Note: the PDK is modified. The flow below ran on IHP SG13G2 with a modified .lib file, in which the cells' delays, pin capacitances and power were randomly rescaled. The results are therefore not those of the original IHP SG13G2. The other PDK files (.lef, .gds, wire RC) are unchanged.

<file path="config.mk">
export PLATFORM = ihp-sg13g2
export DESIGN_NAME = vga_timing_gen
export DESIGN_NICKNAME = d
export VERILOG_FILES = /design/src/rtl/vga_timing_gen.sv
export SDC_FILE = /design/constraint.sdc
export NUM_CORES = 1
export LEC_CHECK = 0
export BUFFER_PORTS_ARGS = -buffer_cell sg13g2_buf_1
export CORE_AREA = 25 25 123 126
export DETAILED_ROUTE_END_ITERATION = 7
export DIE_AREA = 0 0 148 151
export GPL_ROUTABILITY_DRIVEN = 0
export LIB_FILES = /design/modified/sg13g2_stdcell_typ_1p20V_25C.lib
export PLACE_DENSITY = 0.79
export SLEW_MARGIN = 20
export SYNTH_ARGS = -nofsm -noshare
export SYNTH_HDL_FRONTEND = slang
export SYNTH_SLANG_ARGS = --single-unit
</file>
<file path="constraint.sdc">
create_clock -name CLK -period 1.1 [get_ports CLK]
set_input_delay 0.055 -clock CLK [delete_from_list [all_inputs] [get_ports CLK]]
set_output_delay 0.055 -clock CLK [all_outputs]
set_load 0.1 [all_outputs]
</file>
<file path="src/rtl/vga_timing_gen.sv">
// rtl/vga_timing_gen.sv - parametrised VGA/SVGA sync, data-enable and pixel address generator
module vga_timing_gen #(
  parameter int H_SYNC   = 80,
  parameter int H_BACK   = 160,
  parameter int H_ACTIVE = 800,
  parameter int H_FRONT  = 16,
  parameter int V_SYNC   = 3,
  parameter int V_BACK   = 21,
  parameter int V_ACTIVE = 600,
  parameter int V_FRONT  = 1,
  parameter bit HS_POL   = 1'b1,
  parameter bit VS_POL   = 1'b1,
  parameter int LEAD     = 2,
  parameter int CW       = 11
) (
  input  logic          CLK,
  input  logic          RST_n,
  input  logic          Pix_En,
  output logic          HSYNC_Sig,
  output logic          VSYNC_Sig,
  output logic          Ready_Sig,
  output logic [CW-1:0] Column_Addr_Sig,
  output logic [CW-1:0] Row_Addr_Sig,
  output logic          Addr_Valid_Sig,
  output logic          Frame_Start_Sig,
  output logic          Line_Start_Sig
);

  localparam int H_TOTAL = H_SYNC + H_BACK + H_ACTIVE + H_FRONT;
  localparam int V_TOTAL = V_SYNC + V_BACK + V_ACTIVE + V_FRONT;

  localparam logic [CW-1:0] H_LAST    = CW'(H_TOTAL - 1);
  localparam logic [CW-1:0] V_LAST    = CW'(V_TOTAL - 1);
  localparam logic [CW-1:0] H_SYNC_W  = CW'(H_SYNC);
  localparam logic [CW-1:0] V_SYNC_W  = CW'(V_SYNC);
  localparam logic [CW-1:0] H_ACT_BEG = CW'(H_SYNC + H_BACK);
  localparam logic [CW-1:0] H_ACT_END = CW'(H_SYNC + H_BACK + H_ACTIVE);
  localparam logic [CW-1:0] V_ACT_BEG = CW'(V_SYNC + V_BACK);
  localparam logic [CW-1:0] V_ACT_END = CW'(V_SYNC + V_BACK + V_ACTIVE);

  logic [CW-1:0] count_h;
  logic [CW-1:0] count_v;
  logic [CW-1:0] col_next;
  logic [CW-1:0] row_next;
  logic          hs_raw;
  logic          vs_raw;
  logic          h_act;
  logic          v_act;
  logic          act;
  logic          a_hs;
  logic          a_vs;
  logic          d_hs;
  logic          d_vs;
  logic          d_valid;

  assign hs_raw   = (count_h < H_SYNC_W);
  assign vs_raw   = (count_v < V_SYNC_W);
  assign h_act    = (count_h >= H_ACT_BEG) && (count_h < H_ACT_END);
  assign v_act    = (count_v >= V_ACT_BEG) && (count_v < V_ACT_END);
  assign act      = h_act && v_act;
  // Wraps below the window are harmless: only consumed when act is high.
  assign col_next = count_h - H_ACT_BEG;
  assign row_next = count_v - V_ACT_BEG;

  always_ff @(posedge CLK or negedge RST_n) begin
    if (!RST_n) begin
      count_h <= '0;
      count_v <= '0;
    end else if (Pix_En) begin
      if (count_h == H_LAST) begin
        count_h <= '0;
        count_v <= (count_v == V_LAST) ? '0 : count_v + 1'b1;
      end else begin
        count_h <= count_h + 1'b1;
      end
    end
  end

  always_ff @(posedge CLK or negedge RST_n) begin
    if (!RST_n) begin
      a_hs            <= 1'b0;
      a_vs            <= 1'b0;
      Addr_Valid_Sig  <= 1'b0;
      Column_Addr_Sig <= '0;
      Row_Addr_Sig    <= '0;
      Frame_Start_Sig <= 1'b0;
      Line_Start_Sig  <= 1'b0;
    end else if (Pix_En) begin
      a_hs            <= hs_raw;
      a_vs            <= vs_raw;
      Addr_Valid_Sig  <= act;
      Column_Addr_Sig <= act ? col_next : '0;
      Row_Addr_Sig    <= act ? row_next : '0;
      Frame_Start_Sig <= act && (col_next == '0) && (row_next == '0);
      Line_Start_Sig  <= act && (col_next == '0);
    end
  end

  // Video outputs trail the addresses by LEAD enabled cycles.
  generate
    if (LEAD == 0) begin : g_nolead
      assign d_hs    = a_hs;
      assign d_vs    = a_vs;
      assign d_valid = Addr_Valid_Sig;
    end else begin : g_lead
      logic [LEAD-1:0][2:0] sr;
      always_ff @(posedge CLK or negedge RST_n) begin
        if (!RST_n) begin
          sr <= '0;
        end else if (Pix_En) begin
          sr[0] <= {a_hs, a_vs, Addr_Valid_Sig};
          for (int i = 1; i < LEAD; i++) begin
            sr[i] <= sr[i-1];
          end
        end
      end
      assign {d_hs, d_vs, d_valid} = sr[LEAD-1];
    end
  endgenerate

  assign HSYNC_Sig = ~(d_hs ^ HS_POL);
  assign VSYNC_Sig = ~(d_vs ^ VS_POL);
  assign Ready_Sig = d_valid;

endmodule

</file>
<file path="ihp-sg13g2_excerpts/config.mk">
# Some lines of ihp-sg13g2/config.mk
# The design's config.mk overrides what is set with ?=.
export DONT_USE_CELLS += \
sg13g2_lgcp_1 \
sg13g2_sighold \
sg13g2_slgcp_1 \
sg13g2_dfrbp_2
export CORE_MARGIN ?= 17.5
export PLACE_DENSITY ?= 0.65
export MIN_ROUTING_LAYER    ?= Metal2
export MAX_ROUTING_LAYER    ?= Metal5
</file>
<file path="ihp-sg13g2_excerpts/tech.lef">
# Some lines of ihp-sg13g2/lef/sg13g2_tech.lef
LAYER Metal1
  TYPE ROUTING ;
  DIRECTION HORIZONTAL ;
  PITCH 0.42 ;
  WIDTH 0.16 ;
END Metal1
LAYER Metal2
  TYPE ROUTING ;
  DIRECTION VERTICAL ;
  PITCH 0.48 ;
  WIDTH 0.20 ;
END Metal2
LAYER Metal3
  TYPE ROUTING ;
  DIRECTION HORIZONTAL ;
  PITCH 0.42 ;
  WIDTH 0.20 ;
END Metal3
LAYER Metal4
  TYPE ROUTING ;
  DIRECTION VERTICAL ;
  PITCH 0.48 ;
  WIDTH 0.20 ;
END Metal4
LAYER Metal5
  TYPE ROUTING ;
  DIRECTION HORIZONTAL ;
  PITCH 0.42 ;
  WIDTH 0.20 ;
END Metal5
# Some lines of ihp-sg13g2/lef/sg13g2_stdcell.lef
SITE CoreSite
  CLASS CORE ;
  SIZE 0.48 BY 3.78 ;
END CoreSite
</file>
<file path="ihp-sg13g2_excerpts/setRC.tcl">
# Some lines of ihp-sg13g2/setRC.tcl
# Resistance in kohm and capacitance in pF, per um of wire. Final timing uses extracted values instead.
set_layer_rc -layer Metal2 -resistance 2.53519E-03 -capacitance 1.69121E-04
set_layer_rc -layer Metal3 -resistance 1.54329E-03 -capacitance 1.82832E-04
set_layer_rc -layer Metal4 -resistance 6.31424E-04 -capacitance 1.66454E-04
set_layer_rc -layer Metal5 -resistance 6.84051E-04 -capacitance 8.57431E-05
set_wire_rc -signal -resistance 2.07259E-03 -capacitance 1.73072E-04
set_wire_rc -clock -resistance 2.48603E-03 -capacitance 1.44812E-04
</file>
<file path="ihp-sg13g2_excerpts/modified/cells.lib">
/* modified .lib (not the original values) */
/* An excerpt, not the whole library; the values are the modified ones that the flow read. It holds,
   for a selection of cell families, the type with the most instances after synthesis of run 1. Some
   cells of the worst setup path after layout of run 1 are included. Delay tables are given for some
   arcs of that path, cut to the rows and columns near its slews and loads. Where several tables fit
   an arc's edges, the slowest sets its delay; tables that set no delay on this path are left out.
   The other tables are samples, cut to their first index points. Everything else is left out. */
/* /design/modified/sg13g2_stdcell_typ_1p20V_25C.lib (modified) */
library (sg13g2_stdcell_typ_1p20V_25C) {
  delay_model : table_lookup;
  capacitive_load_unit (1,pf);
  leakage_power_unit : "1pW";
  time_unit : "1ns";
  voltage_unit : "1V";
  nom_voltage : 1.2;
  power_lut_template (POWER_7x7ds1) {
    variable_1 : input_transition_time;
    variable_2 : total_output_net_capacitance;
  }
  lu_table_template (TIMING_DELAY_7x7ds1) {
    variable_1 : input_net_transition;
    variable_2 : total_output_net_capacitance;
  }
  power_lut_template (passive_POWER_7x1ds1) {
    variable_1 : input_transition_time;
  }
  cell (sg13g2_a21o_1) {
    area : 12.7008;
    cell_leakage_power : 194.704;
    pin (X) {
      direction : "output";
      function : "((A1*A2)+B1)";
      timing () {
        related_pin : "A1";
        timing_sense : positive_unate;
        timing_type : combinational;
        cell_rise (TIMING_DELAY_7x7ds1) {
          index_1 ("0.0186, 0.0966");
          index_2 ("0.001, 0.0234");
          values ( \
            "0.077538, 0.145402", \
            "0.111977, 0.179961" \
          );
        }
      }
    }
    pin (A1) {
      direction : "input";
      capacitance : 0.00277193;
    }
    pin (A2) {
      direction : "input";
      capacitance : 0.00286349;
    }
    pin (B1) {
      direction : "input";
      capacitance : 0.00268426;
    }
  }
  cell (sg13g2_and2_1) {
    area : 9.072;
    cell_leakage_power : 122.473;
    pin (X) {
      direction : "output";
      function : "(A*B)";
    }
    pin (A) {
      direction : "input";
      capacitance : 0.00249171;
    }
    pin (B) {
      direction : "input";
      capacitance : 0.0024854;
    }
  }
  cell (sg13g2_and4_1) {
    area : 14.5152;
    pin (X) {
      direction : "output";
      function : "(A*B*C*D)";
      timing () {
        related_pin : "C";
        timing_sense : positive_unate;
        timing_type : combinational;
        cell_rise (TIMING_DELAY_7x7ds1) {
          index_1 ("0.174, 0.3294");
          index_2 ("0.001, 0.0234");
          values ( \
            "0.129893, 0.189149", \
            "0.153672, 0.215139" \
          );
        }
      }
    }
    pin (A) {
      direction : "input";
      capacitance : 0.00232237;
    }
    pin (B) {
      direction : "input";
      capacitance : 0.00244587;
    }
    pin (C) {
      direction : "input";
      capacitance : 0.00244137;
    }
    pin (D) {
      direction : "input";
      capacitance : 0.00244917;
    }
  }
  cell (sg13g2_buf_1) {
    area : 7.2576;
    cell_leakage_power : 119.142;
    pin (X) {
      direction : "output";
      function : "A";
    }
    pin (A) {
      direction : "input";
      capacitance : 0.00183335;
    }
  }
  cell (sg13g2_dfrbpq_1) {
    area : 48.9888;
    cell_leakage_power : 403.308;
    pin (Q) {
      direction : "output";
      function : "IQ";
      timing () {
        related_pin : "CLK";
        timing_sense : non_unate;
        timing_type : rising_edge;
        cell_rise (TIMING_DELAY_7x7ds1) {
          index_1 ("0.0186, 0.0966, 0.174");
          index_2 ("0.001, 0.0234, 0.039");
          values ( \
            "0.110982, 0.157305, 0.188059", \
            "0.137657, 0.184388, 0.215225", \
            "0.155882, 0.202527, 0.233356" \
          );
        }
      }
    }
    pin (CLK) {
      direction : "input";
      capacitance : 0.00254811;
      internal_power () {
        rise_power (passive_POWER_7x1ds1) {
          index_1 ("0.0186, 0.0966");
          values ( \
            "0.0113782, 0.0109803" \
          );
        }
      }
    }
    pin (D) {
      direction : "input";
      capacitance : 0.00130605;
    }
    pin (RESET_B) {
      direction : "input";
      capacitance : 0.00467973;
    }
    ff (IQ,IQN) {
      clear : "RESET_B'";
      clocked_on : "CLK";
      next_state : "D";
    }
  }
  cell (sg13g2_dlygate4sd3_1) {
    area : 16.3296;
    pin (X) {
      direction : "output";
      function : "A";
      timing () {
        related_pin : "A";
        timing_sense : positive_unate;
        timing_type : combinational;
        cell_rise (TIMING_DELAY_7x7ds1) {
          index_1 ("0.0186, 0.0966");
          index_2 ("0.001, 0.0234");
          values ( \
            "0.33815, 0.414496", \
            "0.377956, 0.454339" \
          );
        }
      }
    }
    pin (A) {
      direction : "input";
      capacitance : 0.00121642;
    }
  }
  cell (sg13g2_inv_1) {
    area : 5.4432;
    cell_leakage_power : 54.1828;
    pin (Y) {
      direction : "output";
      function : "!(A)";
      timing () {
        related_pin : "A";
        timing_sense : negative_unate;
        timing_type : combinational;
        cell_rise (TIMING_DELAY_7x7ds1) {
          index_1 ("0.0186, 0.0966");
          index_2 ("0.001, 0.0234, 0.039");
          values ( \
            "0.0185082, 0.0764072, 0.115323", \
            "0.0358501, 0.114641, 0.155108" \
          );
        }
      }
    }
    pin (A) {
      direction : "input";
      capacitance : 0.00200722;
    }
  }
  cell (sg13g2_mux2_1) {
    area : 18.144;
    cell_leakage_power : 231.559;
    pin (X) {
      direction : "output";
      function : "(!S*A0)+(S*A1)";
      timing () {
        related_pin : "A0";
        timing_sense : positive_unate;
        timing_type : combinational;
        cell_rise (TIMING_DELAY_7x7ds1) {
          index_1 ("0.0186, 0.0966, 0.174");
          index_2 ("0.001, 0.0234, 0.039");
          values ( \
            "0.0451022, 0.0854183, 0.11076", \
            "0.0653764, 0.105882, 0.131279", \
            "0.0791729, 0.120189, 0.145667" \
          );
        }
      }
    }
    pin (A0) {
      direction : "input";
      capacitance : 0.00194638;
    }
    pin (A1) {
      direction : "input";
      capacitance : 0.00201923;
    }
    pin (S) {
      direction : "input";
      capacitance : 0.00353522;
    }
  }
  cell (sg13g2_nand2_1) {
    area : 7.2576;
    cell_leakage_power : 56.0595;
    pin (Y) {
      direction : "output";
      function : "!(A*B)";
      internal_power () {
        related_pin : "B";
        rise_power (POWER_7x7ds1) {
          index_1 ("0.0186, 0.0966, 0.174");
          index_2 ("0.001, 0.0234");
          values ( \
            "0.00186061, 0.00200133", \
            "0.0017151, 0.00187149", \
            "0.00182606, 0.00181267" \
          );
        }
      }
    }
    pin (A) {
      direction : "input";
      capacitance : 0.00204901;
    }
    pin (B) {
      direction : "input";
      capacitance : 0.00211447;
    }
  }
  cell (sg13g2_nand4_1) {
    area : 10.8864;
    pin (Y) {
      direction : "output";
      function : "!(A*B*C*D)";
      timing () {
        related_pin : "D";
        timing_sense : negative_unate;
        timing_type : combinational;
        cell_fall (TIMING_DELAY_7x7ds1) {
          index_1 ("0.0186, 0.0966");
          index_2 ("0.001, 0.0234");
          values ( \
            "0.045626, 0.14349", \
            "0.0598367, 0.159492" \
          );
        }
      }
    }
    pin (A) {
      direction : "input";
      capacitance : 0.00203843;
    }
    pin (B) {
      direction : "input";
      capacitance : 0.00213734;
    }
    pin (C) {
      direction : "input";
      capacitance : 0.00215064;
    }
    pin (D) {
      direction : "input";
      capacitance : 0.00212953;
    }
  }
  cell (sg13g2_nor3_1) {
    area : 9.072;
    cell_leakage_power : 62.7555;
    pin (Y) {
      direction : "output";
      function : "!(A+B+C)";
    }
    pin (A) {
      direction : "input";
      capacitance : 0.00225823;
    }
    pin (B) {
      direction : "input";
      capacitance : 0.00226669;
    }
    pin (C) {
      direction : "input";
      capacitance : 0.00217407;
    }
  }
  cell (sg13g2_nor3_2) {
    area : 16.3296;
    pin (Y) {
      direction : "output";
      function : "!(A+B+C)";
      timing () {
        related_pin : "C";
        timing_sense : negative_unate;
        timing_type : combinational;
        cell_rise (TIMING_DELAY_7x7ds1) {
          index_1 ("0.0186, 0.0966");
          index_2 ("0.001, 0.0468");
          values ( \
            "0.04352, 0.238314", \
            "0.0653558, 0.265869" \
          );
        }
      }
    }
    pin (A) {
      direction : "input";
      capacitance : 0.00431977;
    }
    pin (B) {
      direction : "input";
      capacitance : 0.00431385;
    }
    pin (C) {
      direction : "input";
      capacitance : 0.00417889;
    }
  }
  cell (sg13g2_o21ai_1) {
    area : 9.072;
    cell_leakage_power : 88.648;
    pin (Y) {
      direction : "output";
      function : "!((A1+A2)*B1)";
      timing () {
        related_pin : "A1";
        timing_sense : negative_unate;
        timing_type : combinational;
        cell_rise (TIMING_DELAY_7x7ds1) {
          index_1 ("0.0186, 0.0966");
          index_2 ("0.001, 0.0234, 0.039");
          values ( \
            "0.043447, 0.145358, 0.21514", \
            "0.0619764, 0.166421, 0.236387" \
          );
        }
      }
      internal_power () {
        related_pin : "B1";
        rise_power (POWER_7x7ds1) {
          index_1 ("0.0186, 0.0966");
          index_2 ("0.001, 0.0234");
          values ( \
            "0.00217494, 0.00283448", \
            "0.00197797, 0.00253137" \
          );
        }
      }
    }
    pin (A1) {
      direction : "input";
      capacitance : 0.00262981;
    }
    pin (A2) {
      direction : "input";
      capacitance : 0.00260567;
    }
    pin (B1) {
      direction : "input";
      capacitance : 0.00250351;
    }
  }
  cell (sg13g2_or2_1) {
    area : 9.072;
    cell_leakage_power : 86.1713;
    pin (X) {
      direction : "output";
      function : "(A+B)";
      timing () {
        related_pin : "A";
        timing_sense : positive_unate;
        timing_type : combinational;
        cell_rise (TIMING_DELAY_7x7ds1) {
          index_1 ("0.0186, 0.0966");
          index_2 ("0.001, 0.0234, 0.039");
          values ( \
            "0.0310017, 0.0672876, 0.0911757", \
            "0.0514417, 0.0880154, 0.111933" \
          );
        }
      }
    }
    pin (A) {
      direction : "input";
      capacitance : 0.00229594;
    }
    pin (B) {
      direction : "input";
      capacitance : 0.00213632;
    }
  }
  cell (sg13g2_tielo) {
    area : 7.2576;
    cell_leakage_power : 41.0721;
    pin (L_LO) {
      direction : "output";
      function : "0";
    }
  }
  cell (sg13g2_xnor2_1) {
    area : 14.5152;
    cell_leakage_power : 270.726;
    pin (Y) {
      direction : "output";
      function : "!(A^B)";
      timing () {
        related_pin : "B";
        timing_sense : positive_unate;
        timing_type : combinational;
        when : "A";
        cell_fall (TIMING_DELAY_7x7ds1) {
          index_1 ("0.0186, 0.0966, 0.174");
          index_2 ("0.001, 0.0234, 0.039");
          values ( \
            "0.0525161, 0.119129, 0.165573", \
            "0.0758893, 0.144263, 0.190868", \
            "0.091066, 0.160285, 0.206873" \
          );
        }
      }
    }
    pin (A) {
      direction : "input";
      capacitance : 0.004385;
    }
    pin (B) {
      direction : "input";
      capacitance : 0.00396888;
    }
  }
}
</file>
# results with the modified .lib
Use of the excerpt's cells after synthesis of run 1

Cells by type:

| library cell                  | number | total area (µm²) |
|---|---|---|
| dfrbpq_1                      | 53     | 2596.4 |
| nand2_1                       | 46     | 333.8 |
| o21ai_1                       | 32     | 290.3 |
| xnor2_1                       | 17     | 246.8 |
| nand4_1                       | 13     | 141.5 |
| inv_1                         | 11     | 59.9 |
| nor3_1                        | 8      | 72.6 |
| buf_1                         | 8      | 58.1 |
| mux2_1                        | 7      | 127.0 |
| and2_1                        | 5      | 45.4 |
| and4_1                        | 2      | 29.0 |
| a21o_1                        | 2      | 25.4 |
| or2_1                         | 2      | 18.1 |
| nor3_2                        | 1      | 16.3 |
| tielo                         | 1      | 7.3 |
| types not in the excerpt (15) | 46     | 569.7 |
| all cells                     | 254    | 4637.6 |

Worst setup path after layout of run 1, arc by arc

Extracted parasitics: loads include the wires, and delays are computed at the effective capacitance, not at the whole load.

Path kind: input to register
Input arrival: 0.0550 ns

Arcs:

| library cell  | pins | edge in and out | wire delay to the input (ns) | input slew (ns) | load (pF) | arc delay (ns) |
|---|---|---|---|---|---|---|
| dlygate4sd3_1 | A->X | rise->rise      | 0.0001                       | 0.0001          | 0.0032    | 0.3360 |
| buf_1         | A->X | rise->rise      | 0.0000                       | 0.0344          | 0.0205    | 0.1112 |
| nand4_1       | D->Y | rise->fall      | 0.0002                       | 0.0890          | 0.0087    | 0.0926 |
| nor3_2        | C->Y | fall->rise      | 0.0001                       | 0.0715          | 0.0322    | 0.1935 |
| and4_1        | C->X | rise->rise      | 0.0005                       | 0.2174          | 0.0101    | 0.1609 |
| nand4_1       | C->Y | rise->fall      | 0.0001                       | 0.0463          | 0.0056    | 0.0689 |
| xnor2_1       | B->Y | fall->fall      | 0.0000                       | 0.0559          | 0.0022    | 0.0672 |

Arrival: 1.0864 ns
Data required time: 1.2339 ns
Setup slack: 0.1475 ns

# results with the modified .lib
==> Flow_metrics.wiki, run 1 <==
{| class="wikitable"
! Metric !! Value
|-
| Run status || completed
|-
| Startpoint type of the worst setup path || input pin
|-
| Clock tree skew after final layout || 0.00763 ns
|-
| Post-synthesis instance area || 4640 um^2
|-
| Total leakage power || ~230 nW
|-
| Register-to-register path setup slack || about 0.2 ns
|-
| Layout overhead on the synthesized area || 9.19%
|-
| Total of cells resized after clock tree synthesis || 0
|-
| Post-Route Utilization || between 50 and 60%
|-
| Total cell area at the placement stage || slightly below 5000 um^2
|-
| IR drop worst, VDD || between 0.007 and 0.008 V
|-
| Drt pass-1 iters || 4
|-
| Number of fillers in the final layout || roughly 530
|-
| Nets || roughly 310
|-
| Most common library cell in the layout ignoring fill and taps || buf_1
|-
| Synth cell types || 30
|-
| Setup WS pre-CTS || between 0.2 and 0.25 ns
|-
| Clock Root Buffer || buf_4
|-
| Overall via count from detail_route || ~1,900
|-
| # diodes || 0
|-
| Initial antenna violation count || 0
|-
| Register bit count reported by yosys || 53
|-
| Metal4 track demand over resource in global routing || 0%
|-
| Hold Path Class || input pin to asynchronous set/reset pin
|-
| Grt total ovfl || 0
|-
| Clock transition at the register clock pins on the worst setup and hold paths after CTS || around 0.050 ns
|-
| Total number of clock tree sinks || between 50 and 60
|-
| Wire length on Metal2 || ~3900 um
|-
| I/O Pins || 31
|-
| Fin area || 5060 um^2
|-
| Metal3 Track Usage GR || about 7.0%
|-
| Number of max-capacitance violations reported || 0
|-
| Number of nets still failing antenna checks after routing || 0
|-
| Arrival time of data at the critical path endpoint || about 1.1 ns
|-
| Wirelength, routed || around 7200 um
|-
| Die height || ~150 um
|-
| Share of layout cells above drive strength 1 || around 6.8%
|-
| Most used cells in the layout excluding fill and tap cells || buf_1 (55), dfrbpq_1 (53), nand2_1 (46), o21ai_1 (32), xnor2_1 (17)
|-
| Floorplan Core Area || around 9600 um^2
|-
| Hold Vio Cnt, Final || 0
|-
| Setup repair after global routing missed its margin || no
|-
| Number of global-route vias before repair || between 1,500 and 2,000
|-
| Global-route wire length before repair || 11,800 um
|-
| Row cnt || 26
|-
| Post-route minimum period || approximately 0.95 ns
|-
| Count of buffers inserted at the top-level ports || 28
|-
| Die area || ~22,000 um^2
|-
| Final sum of negative setup slack || 0 ns
|-
| H-tree Lvls || 3
|-
| Synth warn || 1
|-
| Setup violation total in the final timing report || 0
|-
| Sequential standard cell area || 2600 um^2
|-
| Max Transition Viols Final || 0
|-
| HPWL Detailed || ~5700 um
|-
| Max frequency || approximately 1.0 GHz
|-
| Wire length per cell after detailed routing || roughly 23 um
|-
| Sort of element at the end of the critical path || register
|-
| Horizontal die dimension || roughly 150 um
|-
| Non-filler instance count after layout || between 300 and 400
|-
| Tightest Pin Transition || 0.427 ns
|-
| Register area share after synthesis || 56.0%
|-
| Final cycle utilization of the critical path || 86.6%
|-
| Avg Inst Size Synth || around 18 um^2
|-
| Starting DRT DRC Count || 127
|-
| Peak-usage layer in the global routing report || Metal2
|-
| Clock Latency Late Sink || between 0.2 and 0.25 ns
|-
| Pin count of the biggest net entering global routing || 9
|-
| Relative slew slack || 83.0%
|-
| Routed wl Metal3 || between 3000 and 4000 um
|-
| Type of the setup path with the least slack || input pin to register
|-
| Post-Place Cells || 296
|-
| Maximum fanout encountered on the critical timing path || 8
|-
| CTS tree || built
|-
| Pins over their fanout limit || 0
|-
| Final hold slack || approximately 0.043 ns
|-
| Cell area power density || 834 nW/um^2
|-
| Total chip power || between 4 and 5 mW
|-
| Tapcell count || 0
|-
| Vias per cell || between 6 and 7
|-
| Overall global routing resource usage || 4.73%
|-
| Synthesized instance count || 254
|-
| Metal4 WL post-DR || around 190 um
|-
| Detailed-route DRC error count || 0
|-
| Initial standard-cell utilization of the core || about half
|-
| Number of buffers on the longest clock path || 2
|-
| Post-route setup slack || between 0.1 and 0.15 ns
|-
| Worst path required time || 1.23 ns
|-
| Area of the multi-input gates || approximately 1800 um^2
|-
| Metal2 track demand over resource || between 10% and 20%
|-
| CTS buffer count || 9
|}
kinds of logic after synthesis:
kind of cell / share of synthesized area [%]
simple gates: 20.5
buf+inv: 5.16
xor+xnor: 7.51
flops: 56.0
compound gates: 7.51
other cells: 0.156
mux: 3.17
worst max-delay path: stages:
cell           delay (ns)
dlygate4sd3_1        0.34
buf_1                0.11
nand4_1              0.09
nor3_2               0.19
and4_1               0.16
nand4_1              0.07
xnor2_1              0.07
sequential cells by signal (all words and copies together), names as in the netlist:
register         cells
Column_Addr_Sig     10
a_hs                 1
a_vs                 1
count_v             11
count_h             11
HSYNC_Sig            1
Frame_Start_Sig      1
Row_Addr_Sig        10
g_lead.sr            3
Addr_Valid_Sig       1
Ready_Sig            1
Line_Start_Sig       1
VSYNC_Sig            1
path summary, 6_finish.rpt:
| path | cells past startpoint | startpoint | endpoint |
|---|---|---|---|
| min reg2reg | 2 | Row_Addr_Sig[0] | Row_Addr_Sig[0] |
| min in group CLK | 2 | Row_Addr_Sig[0] | Row_Addr_Sig[0] |
| max reg2reg | 6 | count_v[3] | Column_Addr_Sig[6] |
| max | 7 | Pix_En | count_v[10] |
| min | 1 | RST_n | Column_Addr_Sig[4] |
| max in group asynchronous | 3 | RST_n | Row_Addr_Sig[9] |
per-layer routing:
| layer | share of wire (%) | up-vias |
|---|---|---|
| Metal5 | 0.17 | - |
| Metal3 | 44 | 36 |
| Metal2 | 53 | 861 |
| Metal1 | - | 1006 |
| Metal4 | 2.6 | 2 |
final cells by class:
| cell class | instances | share of cell area [%] |
|---|---|---|
| Clock buffer | 12 | 3.44 |
| Multi-Input combinational cell | 174 | 35.4 |
| Inverter | 11 | 1.18 |
| Sequential cell | 53 | 51.3 |
| Tie cell | 2 | 0.287 |
| Timing Repair Buffer | 57 | 8.38 |
report_power, final:
part,switching (mW),internal [mW]
clock network,0.370,0.503
logic,0.214,0.146
registers,0.104,2.89
cell usage after synthesis, drive strengths merged:
master	instances	area share, %
a21o	3	0.86
a21oi	2	0.39
and2	5	0.98
and3	1	0.27
and4	2	0.63
buf	15	3.9
dfrbpq	53	56
inv	11	1.3
mux2	8	3.2
nand2	46	7.2
nand2b	5	1.1
nand3	7	1.4
nand4	13	3.1
nor2	7	1.1
nor2b	2	0.39
nor3	9	1.9
nor4	5	1.9
o21ai	32	6.3
or2	3	0.63
tielo	1	0.16
xnor2	17	5.3
xor2	7	2.2
timing repair:
action	CTS	global route
setup endpoints to repair	0	0
hold endpoints to repair	0	1
hold buffers	0	1
setup buffers	0	0
Power figures use the tool's default switching activity.
==> run 2, diff against run 1 <==
Settings changed: ABC_AREA from default to 1, CORE_AREA 25 25 123 126 to 25 25 126 129, DIE_AREA 0 0 148 151 to 0 0 151 154, PLACE_DENSITY 0.79 to 0.78.
# results with the modified .lib
==> run 2 against run 1 <==
Against the previous run:
- worst hold slack got worse by 0.013 ns
- sequential share of layout area shrank 2.4 points
- critical path type is now register to register
- via count rose by 15%
- wire length grew 10%
==> Flow_metrics.wiki, run 2 <==
{| class="wikitable"
! Metric !! Value
|-
| Wire length on Metal2 || ~4000 um
|-
| Dominant cell by count in the synthesized netlist || nand2_1
|-
| Overall via count from detail_route || between 2,000 and 2,500
|-
| Most frequent cell on the critical path || nand2_1
|-
| Max Transition Viols Final || 0
|-
| Most used cells in the layout excluding fill and tap cells || nand2_1 (112), dfrbpq_1 (53), buf_1 (49), inv_1 (46), nand3_1 (41)
|-
| Stage delay of the slowest cell on the critical path || approximately 0.19 ns
|-
| Clock transition at the register clock pins on the worst setup and hold paths after CTS || ~0.050 ns
|-
| CTS buffer count || 9
|-
| Tapcell count || 0
|-
| Register area share after synthesis || about 53%
|-
| Cells taking the most area after synthesis || dfrbpq_1 (53%), nand2_1 (17%), nand3_1 (7.6%), inv_1 (5.1%), xnor2_1 (3.5%)
|-
| Post-CTS Setup Bufs || 0
|-
| Detailed-route DRC error count || 0
|-
| Initial standard-cell utilization of the core || ~48%
|-
| Clock tree skew after final layout || 0.00733 ns
|-
| Overall global routing resource usage || just over 5%
|-
| Number of fillers in the final layout || about 600
|-
| Die area || between 20,000 and 25,000 um^2
|-
| Die height || roughly 150 um
|-
| Most common library cell in the layout ignoring fill and taps || nand2_1
|-
| Setup violation total in the final timing report || 0
|-
| Tightest Pin Transition || between 0.4 and 0.5 ns
|-
| Number of buffers on the longest clock path || 2
|-
| Number of global-route vias before repair || around 2,300
|-
| Area of the multi-input gates || around 1900 um^2
|-
| Max frequency || 1.24 GHz
|-
| Worst hold stages || 2
|-
| Nets || 389
|-
| Post-route minimum period || ~0.8 ns
|-
| Relative slew slack || roughly 83%
|-
| Post-synthesis instance area || 4910 um^2
|-
| H-tree Lvls || 3
|-
| Count of buffers inserted at the top-level ports || 28
|-
| Most used flip-flop cell after synthesis || dfrbpq_1
|-
| Vias per cell || approximately 5.7
|-
| Layout overhead on the synthesized area || 8.35%
|-
| Crit-path cells || nand2_1, inv_1, nand4_1, nor2_2, nand3_1, nand2b_1, nand2_1
|-
| Startpoint type of the worst setup path || register
|-
| Number of max-capacitance violations reported || 0
|-
| Cell area power density || ~830 nW/um^2
|-
| Hold Vio Cnt, Final || 0
|-
| HPWL Detailed || around 6300 um
|-
| Slowest cell on the critical path || nand4_1
|-
| Avg Inst Size Synth || roughly 15 um^2
|-
| Clock Root Buffer || buf_4
|-
| Hold Path Class || input pin to register
|-
| Total number of clock tree sinks || 53
|-
| Final sum of negative setup slack || 0 ns
|-
| Sort of element at the end of the critical path || register
|-
| IR drop worst, VDD || between 0.005 and 0.006 V
|-
| Fraction of synthesized cell area taken by the top area cell type || roughly 53%
|-
| Global-route wire length before repair || 13,400 um
|-
| Drt pass-1 iters || 4
|-
| Setup WS pre-CTS || approximately 0.30 ns
|-
| Number of cell instances on the worst register-to-register path || 7
|-
| Post-CTS Hold Fix Bufs || 0
|-
| Synth cell types || 22
|-
| CTS tree || built
|-
| Largest area contributor in the synthesized netlist || dfrbpq_1
|-
| Register-to-register path setup slack || roughly 0.3 ns
|-
| Metal4 WL post-DR || 193 um
|-
| Share of layout cells above drive strength 1 || under 10%
|-
| # diodes || 0
|-
| Row cnt || 27
|-
| Number of nets still failing antenna checks after routing || 0
|-
| Sequential standard cell area || between 2000 and 3000 um^2
|-
| Type of the setup path with the least slack || register to register
|-
| Routed wl Metal3 || 3720 um
|-
| Starting DRT DRC Count || 127
|-
| Floorplan Core Area || between 10,000 and 15,000 um^2
|-
| Total of cells resized after clock tree synthesis || 0
|-
| Pins over their fanout limit || 0
|-
| Run status || completed
|-
| I/O Pins || 31
|-
| Setup repair after global routing missed its margin || no
|-
| Post-route setup slack || between 0.2 and 0.3 ns
|-
| Biggest regs || count_h x11, count_v x11
|-
| Wirelength, routed || 7980 um
|-
| Worst path required time || 1.24 ns
|-
| Wire length per cell after detailed routing || between 20 and 25 um
|-
| Pin count of the biggest net entering global routing || 9
|-
| Initial antenna violation count || 0
|-
| Clock Latency Late Sink || 0.22 ns
|-
| Total leakage power || between 200 and 250 nW
|-
| Synth warn || 1
|-
| Arrival time of data at the critical path endpoint || around 0.95 ns
|-
| Synthesized instance count || ~330
|-
| Grt total ovfl || 0
|-
| Final cycle utilization of the critical path || approximately 73%
|-
| Top cell types by occurrence after synthesis || nand2_1 (112), dfrbpq_1 (53), inv_1 (46), nand3_1 (41), o21ai_1 (19)
|-
| Horizontal die dimension || roughly 150 um
|-
| Maximum fanout encountered on the critical timing path || 6
|-
| Register bit count reported by yosys || between 50 and 60
|}
## run 2: kinds of logic (layout without fill, tap and decap cells)
| kind of cell | Yosys count | count (layout) | share of synthesized area, % |
|---|---|---|---|
| multiplexers | 2 | 2 | 0.739 |
| XOR/XNOR | 13 | 13 | 3.84 |
| AO/OA/AOI/OAI | 19 | 19 | 3.51 |
| buffers and inverters | 62 | 114 | 8.91 |
| AND/OR/NAND/NOR | 184 | 184 | 29.9 |
| other | 1 | 2 | 0.148 |
| flip-flops | 53 | 53 | 52.9 |
## run 2: cell type report
class,count,area share (%)
sequential,53,48.8
inverter,50,5.32
timing repair buffer,52,7.20
clock buffer,12,3.28
tie,2,0.273
multi-input combinational,218,35.1
## run 2: path summary, 6_finish.rpt
path	start	endpoint
max	count_h[0]	count_v[10]
min	Pix_En	Addr_Valid_Sig
max reg2reg	count_h[0]	count_v[10]
min reg2reg	Column_Addr_Sig[3]	Column_Addr_Sig[3]
max in group asynchronous	RST_n	count_v[6]
min in group asynchronous	RST_n	Column_Addr_Sig[3]
## run 2: where the power goes
part	internal [mW]	total (mW)	switching, mW
Combinational	0.198	0.550	0.352
Sequential	2.92	3.00	0.0802
Clock	0.503	0.885	0.382
## run 2: routing by layer
metal   vias up  track usage [%]  part of all wire, %
Metal1     1183                -                    -
Metal2      976             12.4                   51
Metal3       37             8.15                   47
Metal4        0           0.0195                  2.4
Metal5        -                0                    0
## run 2: stage by stage
| stage | utilization, % | hold WS, ns | cells | area (um^2) | power [mW] |
|---|---|---|---|---|---|
| final | 51.9 | 0.0291 | 387 | 5320 | 4.43 |
| after global routing | 51.9 | 0.0226 | 387 | 5320 | 4.64 |
| after CTS | 51.9 | 0.0256 | 387 | 5320 | 4.44 |
| after detailed placement | 50.2 | 0.175 | 375 | 5140 | 3.57 |
| after global placement | 50.2 | 0.175 | 375 | 5140 | 3.56 |
| after floorplan | - | 0.124 | 335 | 4920 | 3.47 |
## run 2: worst max-delay path, delay by kind of cell, from the launching register on
| family | cells | cell delay (ns) |
|---|---|---|
| buffers and inverters | 1 | 0.04 |
| AND/OR/NAND/NOR | 6 | 0.53 |
| flip-flops | 1 | 0.15 |
==> run 3, diff against run 2 <==
Clock period 1.1 ns to 0.8 ns, I/O delays scaled along.
# results with the modified .lib
==> run 3 against run 2 <==
Against the previous run:
- die area stayed put
- total power rose by 38%
- critical endpoint is now Column_Addr_Sig[0]
- clock power up 37%
- critical path depth fell by 6
- sequential cell count unchanged
- count of clock-buffer cells in the layout did not move
- wire length grew 3.2%
==> Flow_metrics.wiki, run 3 (synthesis results as in run 2) <==
{| class="wikitable"
! Metric !! Value
|-
| Sequential share of power || between 60% and 70%
|-
| Tightest Pin Transition || around 0.43 ns
|-
| Stage delay of the slowest cell on the critical path || about 0.34 ns
|-
| H-tree Lvls || 3
|-
| Most common library cell in the layout ignoring fill and taps || nand2_1
|-
| Number of buffers on the longest clock path || 2
|-
| Setup WS pre-CTS || approximately 0.064 ns
|-
| Total chip power || between 6 and 7 mW
|-
| Global-route wire length before repair || 13,800 um
|-
| IR drop worst, VDD || between 0.01 and 0.015 V
|-
| Post-Route Utilization || a little over half
|-
| Clock Root Buffer || buf_4
|-
| Final cycle utilization of the critical path || 91.9%
|-
| Grt total ovfl || 0
|-
| Clock tree skew after final layout || approximately 0.0042 ns
|-
| Arrival time of data at the critical path endpoint || 0.70 ns
|-
| Detailed-route DRC error count || 0
|-
| Number of cell instances on the worst register-to-register path || 7
|-
| Drt pass-1 iters || 4
|-
| Row cnt || 27
|-
| Initial standard-cell utilization of the core || a little under half
|-
| Post-route setup slack || roughly 0.065 ns
|-
| CTS buffer count || 9
|-
| Initial antenna violation count || 0
|-
| Part of the total power dissipated in the clock network || roughly a fifth
|-
| Number of max-capacitance violations reported || 0
|-
| Reg2reg start || count_h[0]
|-
| Number of global-route vias before repair || 2,332
|-
| Total stage count of the critical path || 1
|-
| Hold Path Class || input pin to register
|-
| Internal cell power || roughly 5 mW
|-
| Uppermost signal routing layer after detailed routing || Metal5
|-
| Clock transition at the register clock pins on the worst setup and hold paths after CTS || ~0.05 ns
|-
| Pins over their fanout limit || 0
|-
| Max Transition Viols Final || 0
|-
| Overall via count from detail_route || around 2,200
|-
| Total leakage power || 236 nW
|-
| Tapcell count || 0
|-
| Starting DRT DRC Count || between 100 and 150
|-
| Fin area || roughly 5400 um^2
|-
| Hold worst-path end || count_h[2]
|-
| Setup violation total in the final timing report || 0
|-
| Area of the multi-input gates || approximately 1900 um^2
|-
| Max frequency || about 1.4 GHz
|-
| Setup repair after global routing missed its margin || no
|-
| Non-filler instance count after layout || between 300 and 400
|-
| Post-Place Cells || between 300 and 400
|-
| Worst hold stages || 4
|-
| Register-to-register path setup slack || 0.09 ns
|-
| Switching part of the total power || roughly a fifth
|-
| Count of buffers inserted at the top-level ports || 28
|-
| Capture instance of the worst register-to-register path || count_v[10]
|-
| Total number of clock tree sinks || 53
|-
| Switch Pwr || about 1.1 mW
|-
| Metal4 WL post-DR || between 150 and 200 um
|-
| Die height || 154 um
|-
| Nets || between 300 and 400
|-
| Cell area power density || 1130 nW/um^2
|-
| Pin count of the biggest net entering global routing || 9
|-
| Final sum of negative setup slack || 0 ns
|-
| Worst path required time || about 0.76 ns
|-
| Sequential standard cell area || roughly 2600 um^2
|-
| Category of cells accounting for the largest share of critical-path delay || buffers and inverters
|-
| Share of layout cells above drive strength 1 || around 7.3%
|-
| HPWL Detailed || around 6500 um
|-
| Run status || completed
|-
| Vias per cell || about 5.6
|-
| Type of the setup path with the least slack || register to output port
|-
| Clock Latency Late Sink || around 0.22 ns
|-
| Final hold slack || 0.0643 ns
|-
| CTS tree || built
|-
| Post-route minimum period || around 0.74 ns
|-
| Number of fillers in the final layout || 600
|-
| Number of nets still failing antenna checks after routing || 0
|-
| # diodes || 0
|-
| Biggest regs || count_h x11, count_v x11
|-
| Hold path start || Pix_En
|-
| Crit-path cells || buf_1
|-
| Slowest cell on the critical path || buf_1
|-
| Maximum fanout encountered on the critical timing path || 2
|-
| Combinational share of power || between 10 and 15%
|-
| Total cell area at the placement stage || approximately 5200 um^2
|-
| Die area || 23,300 um^2
|-
| Floorplan Core Area || 10,200 um^2
|-
| I/O Pins || 31
|-
| Layout overhead on the synthesized area || 10.3%
|-
| Wire length per cell after detailed routing || 20.8 um
|-
| Relative slew slack || 83.0%
|-
| Overall global routing resource usage || under 10%
|-
| Startpoint type of the worst setup path || register
|-
| Wire length on Metal2 || between 4000 and 5000 um
|-
| Sort of element at the end of the critical path || output port
|-
| Hold Vio Cnt, Final || 0
|-
| Wirelength, routed || roughly 8200 um
|-
| Most used cells in the layout excluding fill and tap cells || nand2_1 (112), dfrbpq_1 (53), buf_1 (50), inv_1 (46), nand3_1 (41)
|-
| Routed wl Metal3 || between 3000 and 4000 um
|-
| Horizontal die dimension || about 150 um
|-
| Buffers and inverters on the worst path || 1
|}
## run 3: changes by cell type in the layout (fill, tap and decap cells not counted)
cell | before | now
dlygate4sd3_1 | 0 | 2
buf_2 | 3 | 9
buf_1 | 49 | 50
## run 3: worst max-delay path by stage
stage / slack [ns] / to / startpoint
finish: 0.06 / Column_Addr_Sig[0] / Column_Addr_Sig[0]
global route: 0.00007 / Column_Addr_Sig[6] / count_h[4]
CTS: 0.04 / Row_Addr_Sig[1] / Row_Addr_Sig[1]
detailed placement: 0.06 / count_v[10] / count_h[0]
global placement: 0.11 / Column_Addr_Sig[2] / count_v[5]
floorplan: 0.23 / count_v[10] / count_h[0]
## run 3: final cells by class
type	instances	area share, %
Tie cell	2	0.268
Timing Repair Buffer	61	8.82
Sequential cell	53	48.0
Clock buffer	12	3.22
Multi-Input combinational cell	218	34.5
Inverter	50	5.23
## run 3: per-layer routing
layer   track usage, %  vias up
Metal5               0        -
Metal4               0        2
Metal3            8.32       26
Metal2            12.8      994
Metal1               -     1208
## run 3: power groups by stage
stage	logic (mW)	clock network [mW]	registers, mW
finish	0.790	1.21	4.12
floorplan	0.622	0	4.14
global route	0.917	1.34	4.14
global placement	0.738	0	4.16
CTS	0.778	1.24	4.12
detailed placement	0.758	0	4.17
## run 3: timing repair
action	4_1_cts	5_1_grt
endpoints found under the setup margin	0	12
resized for setup	0	3
hold buffers	2	0
hold endpoints to repair	2	0
setup buffers	0	1
